[src/rtl/immgen_stage.sv]
// immgen_stage: registered, valid/ready immediate generator for RV32/RV64.
// Define IMMGEN_SKID_EN to add a skid entry and a flop-driven in_ready.
module immgen_stage #(
  parameter int DATA_WIDTH = 32,
  parameter int TAG_WIDTH  = 32
) (
  input  logic                  clk,
  input  logic                  rst,
  input  logic                  in_valid,
  output logic                  in_ready,
  input  logic [31:0]           in_inst,
  input  logic [TAG_WIDTH-1:0]  in_tag,
  output logic                  out_valid,
  input  logic                  out_ready,
  output logic [31:0]           out_inst,
  output logic [TAG_WIDTH-1:0]  out_tag,
  output logic [DATA_WIDTH-1:0] out_imm,
  output logic [2:0]            out_fmt,
  output logic                  out_illegal
);

  localparam bit RV64 = (DATA_WIDTH == 64);

  localparam logic [2:0] FMT_NONE  = 3'd0;
  localparam logic [2:0] FMT_I     = 3'd1;
  localparam logic [2:0] FMT_S     = 3'd2;
  localparam logic [2:0] FMT_B     = 3'd3;
  localparam logic [2:0] FMT_U     = 3'd4;
  localparam logic [2:0] FMT_J     = 3'd5;
  localparam logic [2:0] FMT_SHAMT = 3'd6;
  localparam logic [2:0] FMT_CSRI  = 3'd7;

  typedef struct packed {
    logic [31:0]           inst;
    logic [TAG_WIDTH-1:0]  tag;
    logic [DATA_WIDTH-1:0] imm;
    logic [2:0]            fmt;
    logic                  ill;
  } entry_t;

  logic [4:0] opc;
  logic [2:0] f3;
  logic       quad_ok;

  assign opc     = in_inst[6:2];
  assign f3      = in_inst[14:12];
  assign quad_ok = &in_inst[1:0];

  logic is_ild, is_st, is_br, is_jal, is_u;
  logic is_op, is_op32, is_opi, is_opi32, is_sys;

  assign is_ild   = quad_ok && (opc == 5'b00000 ||
                                opc == 5'b00011 ||
                                opc == 5'b11001);
  assign is_st    = quad_ok && opc == 5'b01000;
  assign is_br    = quad_ok && opc == 5'b11000;
  assign is_jal   = quad_ok && opc == 5'b11011;
  assign is_u     = quad_ok && (opc == 5'b01101 ||
                                opc == 5'b00101);
  assign is_op    = quad_ok && opc == 5'b01100;
  assign is_op32  = quad_ok && opc == 5'b01110;
  assign is_opi   = quad_ok && opc == 5'b00100;
  assign is_opi32 = quad_ok && opc == 5'b00110;
  assign is_sys   = quad_ok && opc == 5'b11100;

  logic [DATA_WIDTH-1:0] imm_i, imm_s, imm_b;
  logic [DATA_WIDTH-1:0] imm_j, imm_u, imm_csr;
  logic [DATA_WIDTH-1:0] sh64, sh32;

  assign imm_i = DATA_WIDTH'($signed(in_inst[31:20]));
  assign imm_s = DATA_WIDTH'($signed(
                   {in_inst[31:25], in_inst[11:7]}));
  assign imm_b = DATA_WIDTH'($signed(
                   {in_inst[31], in_inst[7],
                    in_inst[30:25], in_inst[11:8],
                    1'b0}));
  assign imm_j = DATA_WIDTH'($signed(
                   {in_inst[31], in_inst[19:12],
                    in_inst[20], in_inst[30:21],
                    1'b0}));
  assign imm_u = DATA_WIDTH'($signed(
                   {in_inst[31:12], 12'b0}));
  assign imm_csr = DATA_WIDTH'(in_inst[19:15]);
  assign sh64    = DATA_WIDTH'(in_inst[25:20]);
  assign sh32    = DATA_WIDTH'(in_inst[24:20]);

  logic       is_sh;
  logic       sh64_ok, sh32_ok;
  logic [5:0] hi6;
  logic [6:0] hi7;

  assign is_sh = (f3[1:0] == 2'b01);
  assign hi6   = in_inst[31:26];
  assign hi7   = in_inst[31:25];

  // SRLI/SRAI allow only bit 30 above the shamt field.
  assign sh64_ok = f3[2] ? (hi6 == 6'b000000 ||
                            hi6 == 6'b010000)
                         : (hi6 == 6'b000000);
  assign sh32_ok = !in_inst[25] &&
                   (f3[2] ? (hi7 == 7'b0000000 ||
                             hi7 == 7'b0100000)
                          : (hi7 == 7'b0000000));

  logic [DATA_WIDTH-1:0] d_imm;
  logic [2:0]            d_fmt;
  logic                  d_ill;

  // Decode the incoming word into immediate, format and legality.
  always_comb begin
    d_imm = '0;
    d_fmt = FMT_NONE;
    d_ill = 1'b0;
    unique case (1'b1)
      is_ild: begin
        d_fmt = FMT_I;
        d_imm = imm_i;
      end
      is_st: begin
        d_fmt = FMT_S;
        d_imm = imm_s;
      end
      is_br: begin
        d_fmt = FMT_B;
        d_imm = imm_b;
      end
      is_jal: begin
        d_fmt = FMT_J;
        d_imm = imm_j;
      end
      is_u: begin
        d_fmt = FMT_U;
        d_imm = imm_u;
      end
      is_op: begin
        d_fmt = FMT_NONE;
      end
      is_op32: begin
        d_ill = !RV64;
      end
      is_opi: begin
        if (is_sh) begin
          if (RV64 ? sh64_ok : sh32_ok) begin
            d_fmt = FMT_SHAMT;
            d_imm = RV64 ? sh64 : sh32;
          end else begin
            d_ill = 1'b1;
          end
        end else begin
          d_fmt = FMT_I;
          d_imm = imm_i;
        end
      end
      is_opi32: begin
        if (!RV64) begin
          d_ill = 1'b1;
        end else if (is_sh) begin
          if (sh32_ok) begin
            d_fmt = FMT_SHAMT;
            d_imm = sh32;
          end else begin
            d_ill = 1'b1;
          end
        end else begin
          d_fmt = FMT_I;
          d_imm = imm_i;
        end
      end
      is_sys: begin
        if (f3 == 3'b100) begin
          d_ill = 1'b1;
        end else if (f3[2]) begin
          d_fmt = FMT_CSRI;
          d_imm = imm_csr;
        end else begin
          d_fmt = FMT_I;
          d_imm = imm_i;
        end
      end
      default: begin
        d_ill = 1'b1;
      end
    endcase
    if (d_ill) begin
      d_imm = '0;
      d_fmt = FMT_NONE;
    end
  end

  entry_t new_e;

  // Bundle the decoded result with its instruction and tag.
  always_comb begin
    new_e      = '0;
    new_e.inst = in_inst;
    new_e.tag  = in_tag;
    new_e.imm  = d_imm;
    new_e.fmt  = d_fmt;
    new_e.ill  = d_ill;
  end

  entry_t main_q, main_d;
  logic   mv_q, mv_d;
  logic   rdy_q, rdy_d;
  logic   in_fire, out_fire;

  assign in_fire  = in_valid && in_ready;
  assign out_fire = mv_q && out_ready;

`ifdef IMMGEN_SKID_EN
  entry_t skid_q, skid_d;
  logic   sv_q, sv_d;

  assign in_ready = rdy_q;

  // Main entry refills from skid first so order is kept.
  always_comb begin
    main_d = main_q;
    mv_d   = mv_q;
    skid_d = skid_q;
    sv_d   = sv_q;
    if (!mv_q || out_ready) begin
      if (sv_q) begin
        main_d = skid_q;
        mv_d   = 1'b1;
        sv_d   = 1'b0;
      end else begin
        mv_d = in_fire;
        if (in_fire) begin
          main_d = new_e;
        end
      end
    end else if (in_fire) begin
      skid_d = new_e;
      sv_d   = 1'b1;
    end
    rdy_d = !sv_d;
  end

  // Skid entry register.
  always_ff @(posedge clk or posedge rst) begin
    if (rst) begin
      skid_q <= '0;
      sv_q   <= 1'b0;
    end else begin
      skid_q <= skid_d;
      sv_q   <= sv_d;
    end
  end
`else
  assign in_ready = rdy_q && (!mv_q || out_ready);

  // Single entry: load on accept, empty on drain.
  always_comb begin
    main_d = main_q;
    mv_d   = mv_q;
    if (out_fire) begin
      mv_d = 1'b0;
    end
    if (in_fire) begin
      main_d = new_e;
      mv_d   = 1'b1;
    end
    rdy_d = 1'b1;
  end
`endif

  // Main entry and ready gate; ready stays low through reset.
  always_ff @(posedge clk or posedge rst) begin
    if (rst) begin
      main_q <= '0;
      mv_q   <= 1'b0;
      rdy_q  <= 1'b0;
    end else begin
      main_q <= main_d;
      mv_q   <= mv_d;
      rdy_q  <= rdy_d;
    end
  end

  assign out_valid   = mv_q;
  assign out_inst    = main_q.inst;
  assign out_tag     = main_q.tag;
  assign out_imm     = main_q.imm;
  assign out_fmt     = main_q.fmt;
  assign out_illegal = main_q.ill;

endmodule

[config.mk]
export PLATFORM = ihp-sg13g2
export DESIGN_NAME = immgen_stage
export DESIGN_NICKNAME = d
export VERILOG_FILES = /design/src/rtl/immgen_stage.sv
export SDC_FILE = /design/constraint.sdc
export NUM_CORES = 1
export LEC_CHECK = 0
export ABC_CLOCK_PERIOD_IN_PS = 2900
export BUFFER_PORTS_ARGS = -buffer_cell sg13g2_buf_2
export CAP_MARGIN = 5
export CORE_MARGIN = 30
export CORE_UTILIZATION = 51
export CTS_CLUSTER_SIZE = 8
export DETAILED_ROUTE_END_ITERATION = 10
export PLACE_DENSITY_LB_ADDON = 0.3
export RECOVER_POWER = 50
export SETUP_SLACK_MARGIN = 0.2
export SLEW_MARGIN = 10
export SYNTH_ARGS = -nofsm -noshare
export SYNTH_HDL_FRONTEND = slang
export SYNTH_SLANG_ARGS = --single-unit
[constraint.sdc]
create_clock -name clk -period 2.9 [get_ports clk]
set_clock_uncertainty 0.05 [all_clocks]
set_input_delay 0.29 -clock clk [delete_from_list [all_inputs] [get_ports clk]]
set_output_delay 0.29 -clock clk [all_outputs]
set_load 0.1 [all_outputs]
==> summary.json, run 1 <==
{
  "run_status": {"value": "complete, but fails checks"},
  "failed_checks": {"value": "max-fanout violations"},
  "pwr-share-seq": {"value": 54.1, "unit": "%"},
  "clkLatencyLatePin": {"value": 0.34, "unit": "ns"},
  "antenna_violations_before_repair": {"value": 0},
  "syn_area_per_cell": {"value": 21.2, "unit": "um2"},
  "worst_slew_margin_rel": {"value": 78.4, "unit": "%"},
  "drc_errors": {"value": 0},
  "first_global_vias": {"value": 3830},
  "fp-row-count": {"value": 33},
  "criticalPathCategory": {"value": "reg2reg"},
  "ys_dominant_reg_cell": {"value": "dfrbpq_1"},
  "drt.antenna.violating_nets": {"value": 0},
  "end_kind": {"value": "flip-flop"},
  "cts_num_sinks": {"value": 102},
  "critical_path.startpoint_type": {"value": "flip-flop"},
  "rsz0062_at_grt": {"value": "false"},
  "netlist_instances": {"value": 377},
  "worst-slew-pin-transition": {"value": 0.543, "unit": "ns"},
  "design.die.area": {"value": 0.0343, "unit": "mm2"},
  "power_frac_comb": {"value": 26.7, "unit": "%"},
  "synth.lib_cells_used.distinct": {"value": 30},
  "internal_power": {"value": 2.77, "unit": "mW"},
  "final_core_util": {"value": 64.3, "unit": "%"},
  "initial_core_util": {"value": 51.4, "unit": "%"},
  "timing.final.setup_violations": {"value": 0},
  "clkPwrFrac": {"value": 19.2, "unit": "%"},
  "ir_drop": {"value": 11.5, "unit": "mV"},
  "drt-initial-drc-count": {"value": 166},
  "port_buffers": {"value": 169},
  "die_x": {"value": 185, "unit": "um"},
  "post-cts-setup-buffer-count": {"value": 0},
  "floorplan.io_pins": {"value": 170},
  "viasPerCell": {"value": 6.02},
  "leakagePower": {"value": 412, "unit": "nW"},
  "cts-htree-levels": {"value": 4},
  "max_cap_violations": {"value": 0},
  "timing.final.crit_period": {"value": 1.74, "unit": "ns"},
  "timing.final.max_slew_violations": {"value": 0},
  "post_drt_wl_per_cell": {"value": 34.0, "unit": "um"},
  "share_of_the_yosys_chip_area_belonging_to_registers": {"value": 62.5, "unit": "%"},
  "critPathMaxFanout": {"value": 8},
  "grt.overflow.total": {"value": 0},
  "arrival_worst_endpoint": {"value": 1.92, "unit": "ns"},
  "synth-xor-area-share": {"value": 0, "unit": "%"},
  "grt_max_degree": {"value": 17},
  "worstPathRequired": {"value": 3.07, "unit": "ns"},
  "num_antenna_cells": {"value": 0},
  "grt_first_pass_wirelength": {"value": 29.1, "unit": "mm"},
  "largest_family_of_logic_cells_by_synthesized_area": {"value": "simple AND/OR/NAND/NOR gates"},
  "critical_path.startpoint": {"value": "out_valid"},
  "standard_cell_core_area": {"value": 0.0156, "unit": "mm2"},
  "synthesis.area": {"value": 0.00799, "unit": "mm2"},
  "r2r-start": {"value": "out_valid"},
  "cp-endpoint": {"value": "out_imm[30]"},
  "die_height": {"value": 185, "unit": "um"},
  "power.density_cell_area": {"value": 405, "unit": "mW/mm2"},
  "hold_fails_final_rpt": {"value": 0},
  "worst_setup_hold_path_clk_slew": {"value": 0.04, "unit": "ns"},
  "setup-tns-final": {"value": 0, "unit": "ns"},
  "worst-r2r-cell-count": {"value": 8},
  "placed_area": {"value": 0.00964, "unit": "mm2"},
  "power.share.switching": {"value": 31.5, "unit": "%"},
  "postRouteWirelength": {"value": 20.2, "unit": "mm"},
  "p_sw": {"value": 1.28, "unit": "mW"},
  "mappedNetlistNets": {"value": 445},
  "share_of_cells_above_drive_strength_1": {"value": 26.9, "unit": "%"},
  "final.hold.worst_slack": {"value": 0.0876, "unit": "ns"},
  "dpl.hpwl": {"value": 16.8, "unit": "mm"},
  "tritoncts": {"value": "done"},
  "r2r_slack": {"value": 1.16, "unit": "ns"},
  "worst_hold_path_type": {"value": "in2reg"},
  "pins_over_their_fanout_limit": {"value": 1},
  "clock_tree_buffer_depth": {"value": 2},
  "ys_seq_elements": {"value": 102},
  "numCtsBuffers": {"value": 17},
  "cts_resized": {"value": 0},
  "hold_fix_buffers_cts": {"value": 0},
  "grt.total_usage": {"value": 7.83, "unit": "%"},
  "tapcell.inserted": {"value": 0},
  "fmax": {"value": 574, "unit": "MHz"},
  "regToRegEndpoint": {"value": "out_imm[30]"},
  "ys_warn_count": {"value": 1},
  "gp_routability_congestion": {"value": 0.585},
  "fin_crit_sh": {"value": 60.1, "unit": "%"},
  "flow.area_growth_from_synthesis": {"value": 25.2, "unit": "%"},
  "layout.nets": {"value": 655},
  "post_synth_and_or_nand_nor_area_fraction": {"value": 12.5, "unit": "%"},
  "fin_area": {"value": 0.0100, "unit": "mm2"},
  "drt_first_pass_iters": {"value": 4},
  "complex_gate_fraction_of_the_synthesized_area": {"value": 9.86, "unit": "%"},
  "synth.area.mux_share": {"value": 11.3, "unit": "%"},
  "total_via_count_in_the_routed_design": {"value": 3583},
  "root_buffer": {"value": "buf_4"}
}
-- how the worst min path moves through the flow --
stage                        end         start  slack (ns)  cells past startpoint
finish               out_tag[22]    in_tag[22]        0.09                      2
global route         out_tag[13]    in_tag[13]        0.06                      2
CTS                   out_tag[5]     in_tag[5]        0.07                      2
detailed placement  out_inst[12]  out_inst[12]        0.23                      2
global placement    out_inst[12]  out_inst[12]        0.22                      2
floorplan           out_inst[25]   in_inst[25]        0.35                      2
-- cells in the mapped netlist, types with 8 or more instances --
| cell type | n | area share [%] |
|---|---|---|
| a21oi_1 | 16 | 1.8 |
| a22oi_1 | 25 | 3.4 |
| dfrbpq_1 | 102 | 63 |
| nor2_1 | 12 | 1.1 |
| nor4_1 | 8 | 1.1 |
| nand2_2 | 10 | 1.4 |
| mux2_1 | 50 | 11 |
| buf_1 | 10 | 0.91 |
| o21ai_1 | 20 | 2.3 |
| nand2_1 | 37 | 3.4 |
| inv_1 | 20 | 1.4 |
-- metrics by stage --
stage / std cells / power, mW / setup slack (ns)
after floorplan: 377 / 3.06 / 0.597
after global placement: 568 / 3.31 / 1.09
after detailed placement: 568 / 3.32 / 0.996
after CTS: 595 / 4.10 / 1.17
after global routing: 595 / 4.17 / 1.01
final: 595 / 4.05 / 1.16
-- layout make-up --
| type | instances | area [um2] |
|---|---|---|
| multi-input combinational | 235 | 2690 |
| clock buffer | 17 | 392 |
| tie | 1 | 7.26 |
| timing repair buffer | 210 | 1760 |
| inverter | 20 | 109 |
| fill | 776 | 5560 |
| clock inverter | 10 | 54.4 |
| sequential | 102 | 5000 |
-- registers in the layout, indices dropped and copies added (netlist names) --
name	cells
out_fmt	3
out_illegal	1
out_imm	32
out_inst	32
out_tag	32
out_valid	1
rdy_q	1
-- layer usage --
layer	GRT usage, %	routed length, um	up-vias
Metal5	0	0	-
Metal4	0	453	0
Metal3	12.7	9260	82
Metal2	19.3	10500	1667
Metal1	-	-	1834
-- cell usage in the layout (no fill, tap or decap), drive strengths merged --
cell type,instances
dfrbpq,102
nor2,14
or3,1
buf,227
and3,2
nand2,47
and2,7
nand3b,2
inv,30
mux2,50
nand2b,5
o21ai,20
nor3,7
nor2b,7
a21o,7
or2,3
nor4,9
a221oi,7
nand4,3
a22oi,25
tiehi,1
nand3,3
a21oi,16
-- worst max-delay path: stages, from the launching register on --
cell	delay [ns]
dfrbpq_1	0.18
nand2b_1	0.07
nand3_1	0.27
buf_1	0.20
buf_1	0.16
nor3_1	0.30
buf_1	0.22
a22oi_1	0.12
nand2_2	0.05
-- power groups by stage --
stage	Sequential, mW	Clock, mW	Combinational (mW)
global route	2.21	0.840	1.12
finish	2.19	0.777	1.08
detailed placement	2.21	0	1.11
global placement	2.21	0	1.10
floorplan	2.89	0	0.171
CTS	2.19	0.793	1.11
-- kinds of logic (layout without fill, tap and decap cells) --
family / after synthesis / count (layout)
compound gates: 75 / 75
flops: 102 / 102
simple gates: 110 / 110
buf+inv: 39 / 257
other cells: 1 / 1
mux: 50 / 50
(Power assumes the default switching activity.)
==> inputs of run 2 (changes only) <==
Settings changed: ABC_AREA from default to 1, ABC_CLOCK_PERIOD_IN_PS 2900 to 1500, CORE_UTILIZATION 51 to 46.
Clock period 2.9 ns to 1.5 ns, I/O delays scaled along.
==> summary.json, run 2 <==
{
  "worst_setup_hold_path_clk_slew": {"value": 0.04, "unit": "ns"},
  "timing.final.setup_violations": {"value": 0},
  "clkLatencyLatePin": {"value": 0.33, "unit": "ns"},
  "most_area_hungry_cell_type_in_the_yosys_netlist": {"value": "dfrbpq_1"},
  "synthTopCellsByArea": {"value": "dfrbpq_1 (60%), mux2_1 (8.8%), nand2_1 (5.4%)"},
  "run_status": {"value": "complete, but fails checks"},
  "floorplan.io_pins": {"value": 170},
  "ys_seq_elements": {"value": 102},
  "drt-initial-drc-count": {"value": 210},
  "tapcell.inserted": {"value": 0},
  "final_core_util": {"value": 63.5, "unit": "%"},
  "setup-tns-final": {"value": 0, "unit": "ns"},
  "grt.overflow.total": {"value": 0},
  "drc_errors": {"value": 0},
  "num_antenna_cells": {"value": 0},
  "cts-htree-levels": {"value": 4},
  "critical_path.startpoint_type": {"value": "flip-flop"},
  "numCtsBuffers": {"value": 17},
  "layout.cells.most_common_list": {"value": "buf_2 (126), dfrbpq_1 (101), buf_1 (98)"},
  "arrival_worst_endpoint": {"value": 1.40, "unit": "ns"},
  "max_cap_violations": {"value": 0},
  "route.layer.metal2.wl": {"value": 11.0, "unit": "mm"},
  "leakagePower": {"value": 489, "unit": "nW"},
  "fp-row-count": {"value": 35},
  "r2r_slack": {"value": 0.26, "unit": "ns"},
  "antenna_violations_before_repair": {"value": 0},
  "routed-wl-metal3": {"value": 10.4, "unit": "mm"},
  "first_global_vias": {"value": 4310},
  "cts_num_sinks": {"value": 102},
  "standard_cell_core_area": {"value": 0.0177, "unit": "mm2"},
  "grt.total_usage": {"value": 7.65, "unit": "%"},
  "gp_routability_congestion": {"value": 0.576},
  "pins_over_their_fanout_limit": {"value": 1},
  "share_of_the_yosys_chip_area_belonging_to_registers": {"value": 60.4, "unit": "%"},
  "timing.final.crit_period": {"value": 1.24, "unit": "ns"},
  "worst_slew_margin_rel": {"value": 81.5, "unit": "%"},
  "post_drt_wl_per_cell": {"value": 30.1, "unit": "um"},
  "dr_wl_metal4": {"value": 263, "unit": "um"},
  "power.density_cell_area": {"value": 716, "unit": "mW/mm2"},
  "final_critical_path_setup_slack": {"value": 0.260, "unit": "ns"},
  "worstPathRequired": {"value": 1.66, "unit": "ns"},
  "drt.antenna.violating_nets": {"value": 0},
  "final.hold.worst_slack": {"value": 0.0201, "unit": "ns"},
  "share_of_cells_above_drive_strength_1": {"value": 25.3, "unit": "%"},
  "grt_max_degree": {"value": 17},
  "synth.lib_cells_used.distinct": {"value": 28},
  "netlist_instances": {"value": 434},
  "worst-slew-pin-transition": {"value": 0.464, "unit": "ns"},
  "fmax": {"value": 806, "unit": "MHz"},
  "drt_first_pass_iters": {"value": 4},
  "worst_hold_path_type": {"value": "in2reg"},
  "synthesis.area": {"value": 0.00827, "unit": "mm2"},
  "ys_top_cells_by_count": {"value": "dfrbpq_1 (102), nand2_1 (62), nor2_1 (47)"},
  "initial_core_util": {"value": 46.9, "unit": "%"},
  "total_via_count_in_the_routed_design": {"value": 3912},
  "port_buffers": {"value": 169},
  "root_buffer": {"value": "buf_4"},
  "critPathMaxFanout": {"value": 8},
  "fill_cells": {"value": 877},
  "placement_setup_slack": {"value": 0.131, "unit": "ns"},
  "synth_top_area_share": {"value": 60.4, "unit": "%"},
  "fin_crit_sh": {"value": 82.7, "unit": "%"},
  "syn_area_per_cell": {"value": 19.1, "unit": "um2"},
  "design.die.area": {"value": 0.0377, "unit": "mm2"},
  "die_height": {"value": 194, "unit": "um"},
  "flow.area_growth_from_synthesis": {"value": 35.5, "unit": "%"},
  "criticalPathCategory": {"value": "reg2reg"},
  "dpl.hpwl": {"value": 17.2, "unit": "mm"},
  "clock_tree_buffer_depth": {"value": 2},
  "ys_warn_count": {"value": 1},
  "layout.nets": {"value": 775},
  "rsz0062_at_grt": {"value": "false"},
  "viasPerCell": {"value": 5.43},
  "timing.final.max_slew_violations": {"value": 0},
  "final_common_cell": {"value": "buf_2"},
  "ir_drop": {"value": 6.71, "unit": "mV"},
  "synth_most_common_cell": {"value": "dfrbpq_1"},
  "ys_dominant_reg_cell": {"value": "dfrbpq_1"},
  "die_x": {"value": 194, "unit": "um"},
  "mappedNetlistNets": {"value": 502},
  "postRouteWirelength": {"value": 21.7, "unit": "mm"},
  "failed_checks": {"value": "max-fanout violations"},
  "hold_fails_final_rpt": {"value": 0},
  "end_kind": {"value": "flip-flop"},
  "grt_first_pass_wirelength": {"value": 31.5, "unit": "mm"},
  "tritoncts": {"value": "done"}
}
## run 2: cell types whose count changed in the layout (fill, tap and decap cells not counted), moves of 8 or more
cell	previous run	this run
mux2_1	50	40
nor2_1	13	45
nand2_2	10	19
inv_1	30	48
a22oi_1	25	14
buf_1	82	98
nor4_1	8	0
nand2_1	37	61
dlygate4sd3_1	0	51
## run 2: worst paths after layout
check / start / endpoint / cells past startpoint
max: out_valid / out_tag[12] / 6
max in group asynchronous: rst / out_imm[23] / 4
max reg2reg: out_valid / out_tag[12] / 6
min in group asynchronous: rst / out_imm[10] / 3
min: in_inst[12] / out_inst[12] / 3
min reg2reg: out_inst[14] / out_inst[14] / 2
## run 2: cell type report
cell class | instances | area (um2) | area share (%)
flip-flops and latches | 102 | 5000 | 44.6
multi-input cells | 270 | 2780 | 24.8
repair buffers | 272 | 2690 | 24.0
clock buffers | 22 | 428 | 3.82
inverters | 43 | 250 | 2.23
clock inverters | 10 | 54.4 | 0.486
tie cells | 1 | 7.26 | 0.0647
## run 2: critical path: stages (launching register included)
cell	delay, ns
dfrbpq_2	0.19
nand2_1	0.05
and2_2	0.10
nand2_2	0.11
buf_2	0.16
buf_1	0.24
mux2_1	0.22
## run 2: cell families after synthesis
| group | synth area share (%) |
|---|---|
| compound gates | 8.50 |
| other cells | 0.0877 |
| flops | 60.4 |
| simple gates | 15.9 |
| buf+inv | 6.03 |
| mux | 9.02 |
## run 2: repair_timing
action / 4_1_cts / 5_1_grt
gates cloned: 0 / 0
pin swaps: 0 / 1
gates resized for setup: 1 / 2
hold endpoints to repair: 53 / 0
hold buffers: 51 / 0
setup buffers: 0 / 2
setup endpoints to repair: 1 / 16
## run 2: report_power, final
group | internal, mW | total, mW | switching (mW)
Clock | 0.862 | 1.54 | 0.677
Sequential | 4.13 | 4.25 | 0.123
Combinational | 0.489 | 2.23 | 1.74
## run 2: layer usage
metal	up-vias	global-route usage, %	part of all wire, %
Metal5	-	0	0
Metal2	1797	18.1	51
Metal4	0	0	1.2
Metal1	2061	-	-
Metal3	54	13.0	48
## run 2: per-stage QoR
| step | instance area [um2] | instances | power (mW) |
|---|---|---|---|
| after floorplan | 8360 | 434 | 5.97 |
| after global placement | 9980 | 635 | 6.47 |
| after detailed placement | 9980 | 635 | 6.49 |
| after CTS | 11300 | 718 | 8.12 |
| after global routing | 11200 | 720 | 8.27 |
| final | 11200 | 720 | 8.02 |
==> inputs of run 3 (changes only) <==
Settings changed: ABC_AREA 1 to 0, ABC_CLOCK_PERIOD_IN_PS 1500 to 1100.
Clock period 1.5 ns to 1.1 ns, I/O delays scaled along.
==> summary.json, run 3 (synthesis results as in run 1) <==
{
  "run_status": {"value": "complete, but fails checks"},
  "failed_checks": {"value": "max-fanout violations, negative setup slack"},
  "numCtsBuffers": {"value": 17},
  "die_x": {"value": 192, "unit": "um"},
  "end_kind": {"value": "async pin"},
  "critical_path.startpoint_type": {"value": "primary input"},
  "drt-initial-drc-count": {"value": 397},
  "worst_hold_path_type": {"value": "in2reg"},
  "critPathMaxFanout": {"value": 8},
  "final_common_cell": {"value": "buf_2"},
  "clock_tree_buffer_depth": {"value": 2},
  "timing.final.setup_violations": {"value": 20},
  "floorplan.io_pins": {"value": 170},
  "dpl.hpwl": {"value": 18.0, "unit": "mm"},
  "first_global_vias": {"value": 4662},
  "port_buffers": {"value": 169},
  "flow.area_growth_from_synthesis": {"value": 70.9, "unit": "%"},
  "fin_crit_sh": {"value": 105, "unit": "%"},
  "pins_over_their_fanout_limit": {"value": 1},
  "placed_area": {"value": 0.0106, "unit": "mm2"},
  "drc_errors": {"value": 0},
  "hold_path_depth": {"value": 4},
  "placement_setup_slack": {"value": -0.112, "unit": "ns"},
  "clkLatencyLatePin": {"value": 0.34, "unit": "ns"},
  "die_height": {"value": 192, "unit": "um"},
  "timing.final.crit_period": {"value": 1.16, "unit": "ns"},
  "tapcell.inserted": {"value": 0},
  "arrival_worst_endpoint": {"value": 1.26, "unit": "ns"},
  "final_critical_path_setup_slack": {"value": -0.0579, "unit": "ns"},
  "grt.overflow.total": {"value": 0},
  "viasPerCell": {"value": 6.19},
  "grt.total_usage": {"value": 9.07, "unit": "%"},
  "design.die.area": {"value": 0.0368, "unit": "mm2"},
  "final.hold.worst_slack": {"value": 0.0136, "unit": "ns"},
  "worst-r2r-cell-count": {"value": 11},
  "ir_drop": {"value": 11.0, "unit": "mV"},
  "hold_fails_final_rpt": {"value": 0},
  "layout.cells.most_common_list": {"value": "buf_2 (135), buf_8 (89), buf_1 (75)"},
  "standard_cell_core_area": {"value": 0.0169, "unit": "mm2"},
  "tritoncts": {"value": "done"},
  "setup-tns-final": {"value": -0.561, "unit": "ns"},
  "share_of_cells_above_drive_strength_1": {"value": 45.3, "unit": "%"},
  "drt.antenna.violating_nets": {"value": 0},
  "power.density_cell_area": {"value": 873, "unit": "mW/mm2"},
  "grt_first_pass_wirelength": {"value": 36.4, "unit": "mm"},
  "leakagePower": {"value": 379, "unit": "nW"},
  "timing.final.max_slew_violations": {"value": 0},
  "fin_area": {"value": 0.0137, "unit": "mm2"},
  "num_antenna_cells": {"value": 0},
  "worstPathRequired": {"value": 1.20, "unit": "ns"},
  "total_via_count_in_the_routed_design": {"value": 4635},
  "layout.nets": {"value": 804},
  "rsz0062_at_grt": {"value": "true"},
  "postRouteWirelength": {"value": 29.6, "unit": "mm"},
  "fp-row-count": {"value": 34},
  "fill_cells": {"value": 551},
  "initial_core_util": {"value": 47.3, "unit": "%"},
  "worst-slew-pin-transition": {"value": 0.277, "unit": "ns"},
  "grt_max_degree": {"value": 17},
  "antenna_violations_before_repair": {"value": 0},
  "max_cap_violations": {"value": 0},
  "fmax": {"value": 864, "unit": "MHz"},
  "root_buffer": {"value": "buf_4"},
  "worst_slew_margin_rel": {"value": 89.0, "unit": "%"},
  "cts-htree-levels": {"value": 4},
  "worst_setup_hold_path_clk_slew": {"value": 0.04, "unit": "ns"},
  "criticalPathCategory": {"value": "in2async"},
  "post_drt_wl_per_cell": {"value": 39.6, "unit": "um"},
  "drt_first_pass_iters": {"value": 5},
  "gp_routability_congestion": {"value": 0.585},
  "cts_num_sinks": {"value": 102}
}
## run 3: worst paths after layout
kind	from	to	slack, ns
worst max-delay path	rst	out_tag[9]	-0.06
worst max register to register	out_valid	out_valid	-0.05
worst min register to register	out_inst[22]	out_inst[22]	0.25
max in group clk	out_valid	out_valid	-0.05
min in group asynchronous	rst	out_tag[15]	0.52
worst min-delay path	in_inst[22]	out_imm[2]	0.01
## run 3: repair_timing
item / 4_1_cts / 5_1_grt
gates cloned: 0 / 0
pin swaps: 9 / 27
endpoints found under the hold margin: 83 / 2
resized for setup: 162 / 145
hold buffers: 57 / 2
setup endpoints to repair: 202 / 195
setup buffers: 17 / 7
## run 3: cell type report
class	count	area, um2	area share (%)
timing repair buffer	359	5110	37.4
sequential	102	5050	37.0
multi-input combinational	235	2910	21.3
clock buffer	22	428	3.13
inverter	20	111	0.810
clock inverter	10	54.4	0.398
tie	1	7.26	0.0531
## run 3: metrics by stage
stage / std cells / utilization, % / total power, mW
after floorplan: 377 / - / 8.13
after global placement: 634 / 62.6 / 8.84
after detailed placement: 634 / 62.6 / 8.89
after CTS: 740 / 78.0 / 11.5
after global routing: 749 / 80.8 / 12.2
final: 749 / 80.8 / 11.9
## run 3: worst max-delay path, stage by stage
cell	delay [ns]
dlygate4sd3_1	0.38
buf_1	0.10
inv_1	0.17
buf_1	0.22
buf_1	0.28
## run 3: metal layers
layer | vias to the layer above | part of all wire [%] | GRT usage (%) | routed length, um
Metal1 | 2152 | - | - | -
Metal4 | 0 | 4.7 | 0.121 | 1400
Metal2 | 2281 | 54 | 22.4 | 15900
Metal3 | 202 | 42 | 14.6 | 12300
Metal5 | - | 0 | 0 | 0
## run 3: where the power goes
part / switching [mW] / internal [mW] / total [mW]
clock network: 0.995 / 1.18 / 2.17
logic: 2.48 / 1.33 / 3.81
registers: 0.282 / 5.66 / 5.94
total: 3.76 / 8.17 / 11.9
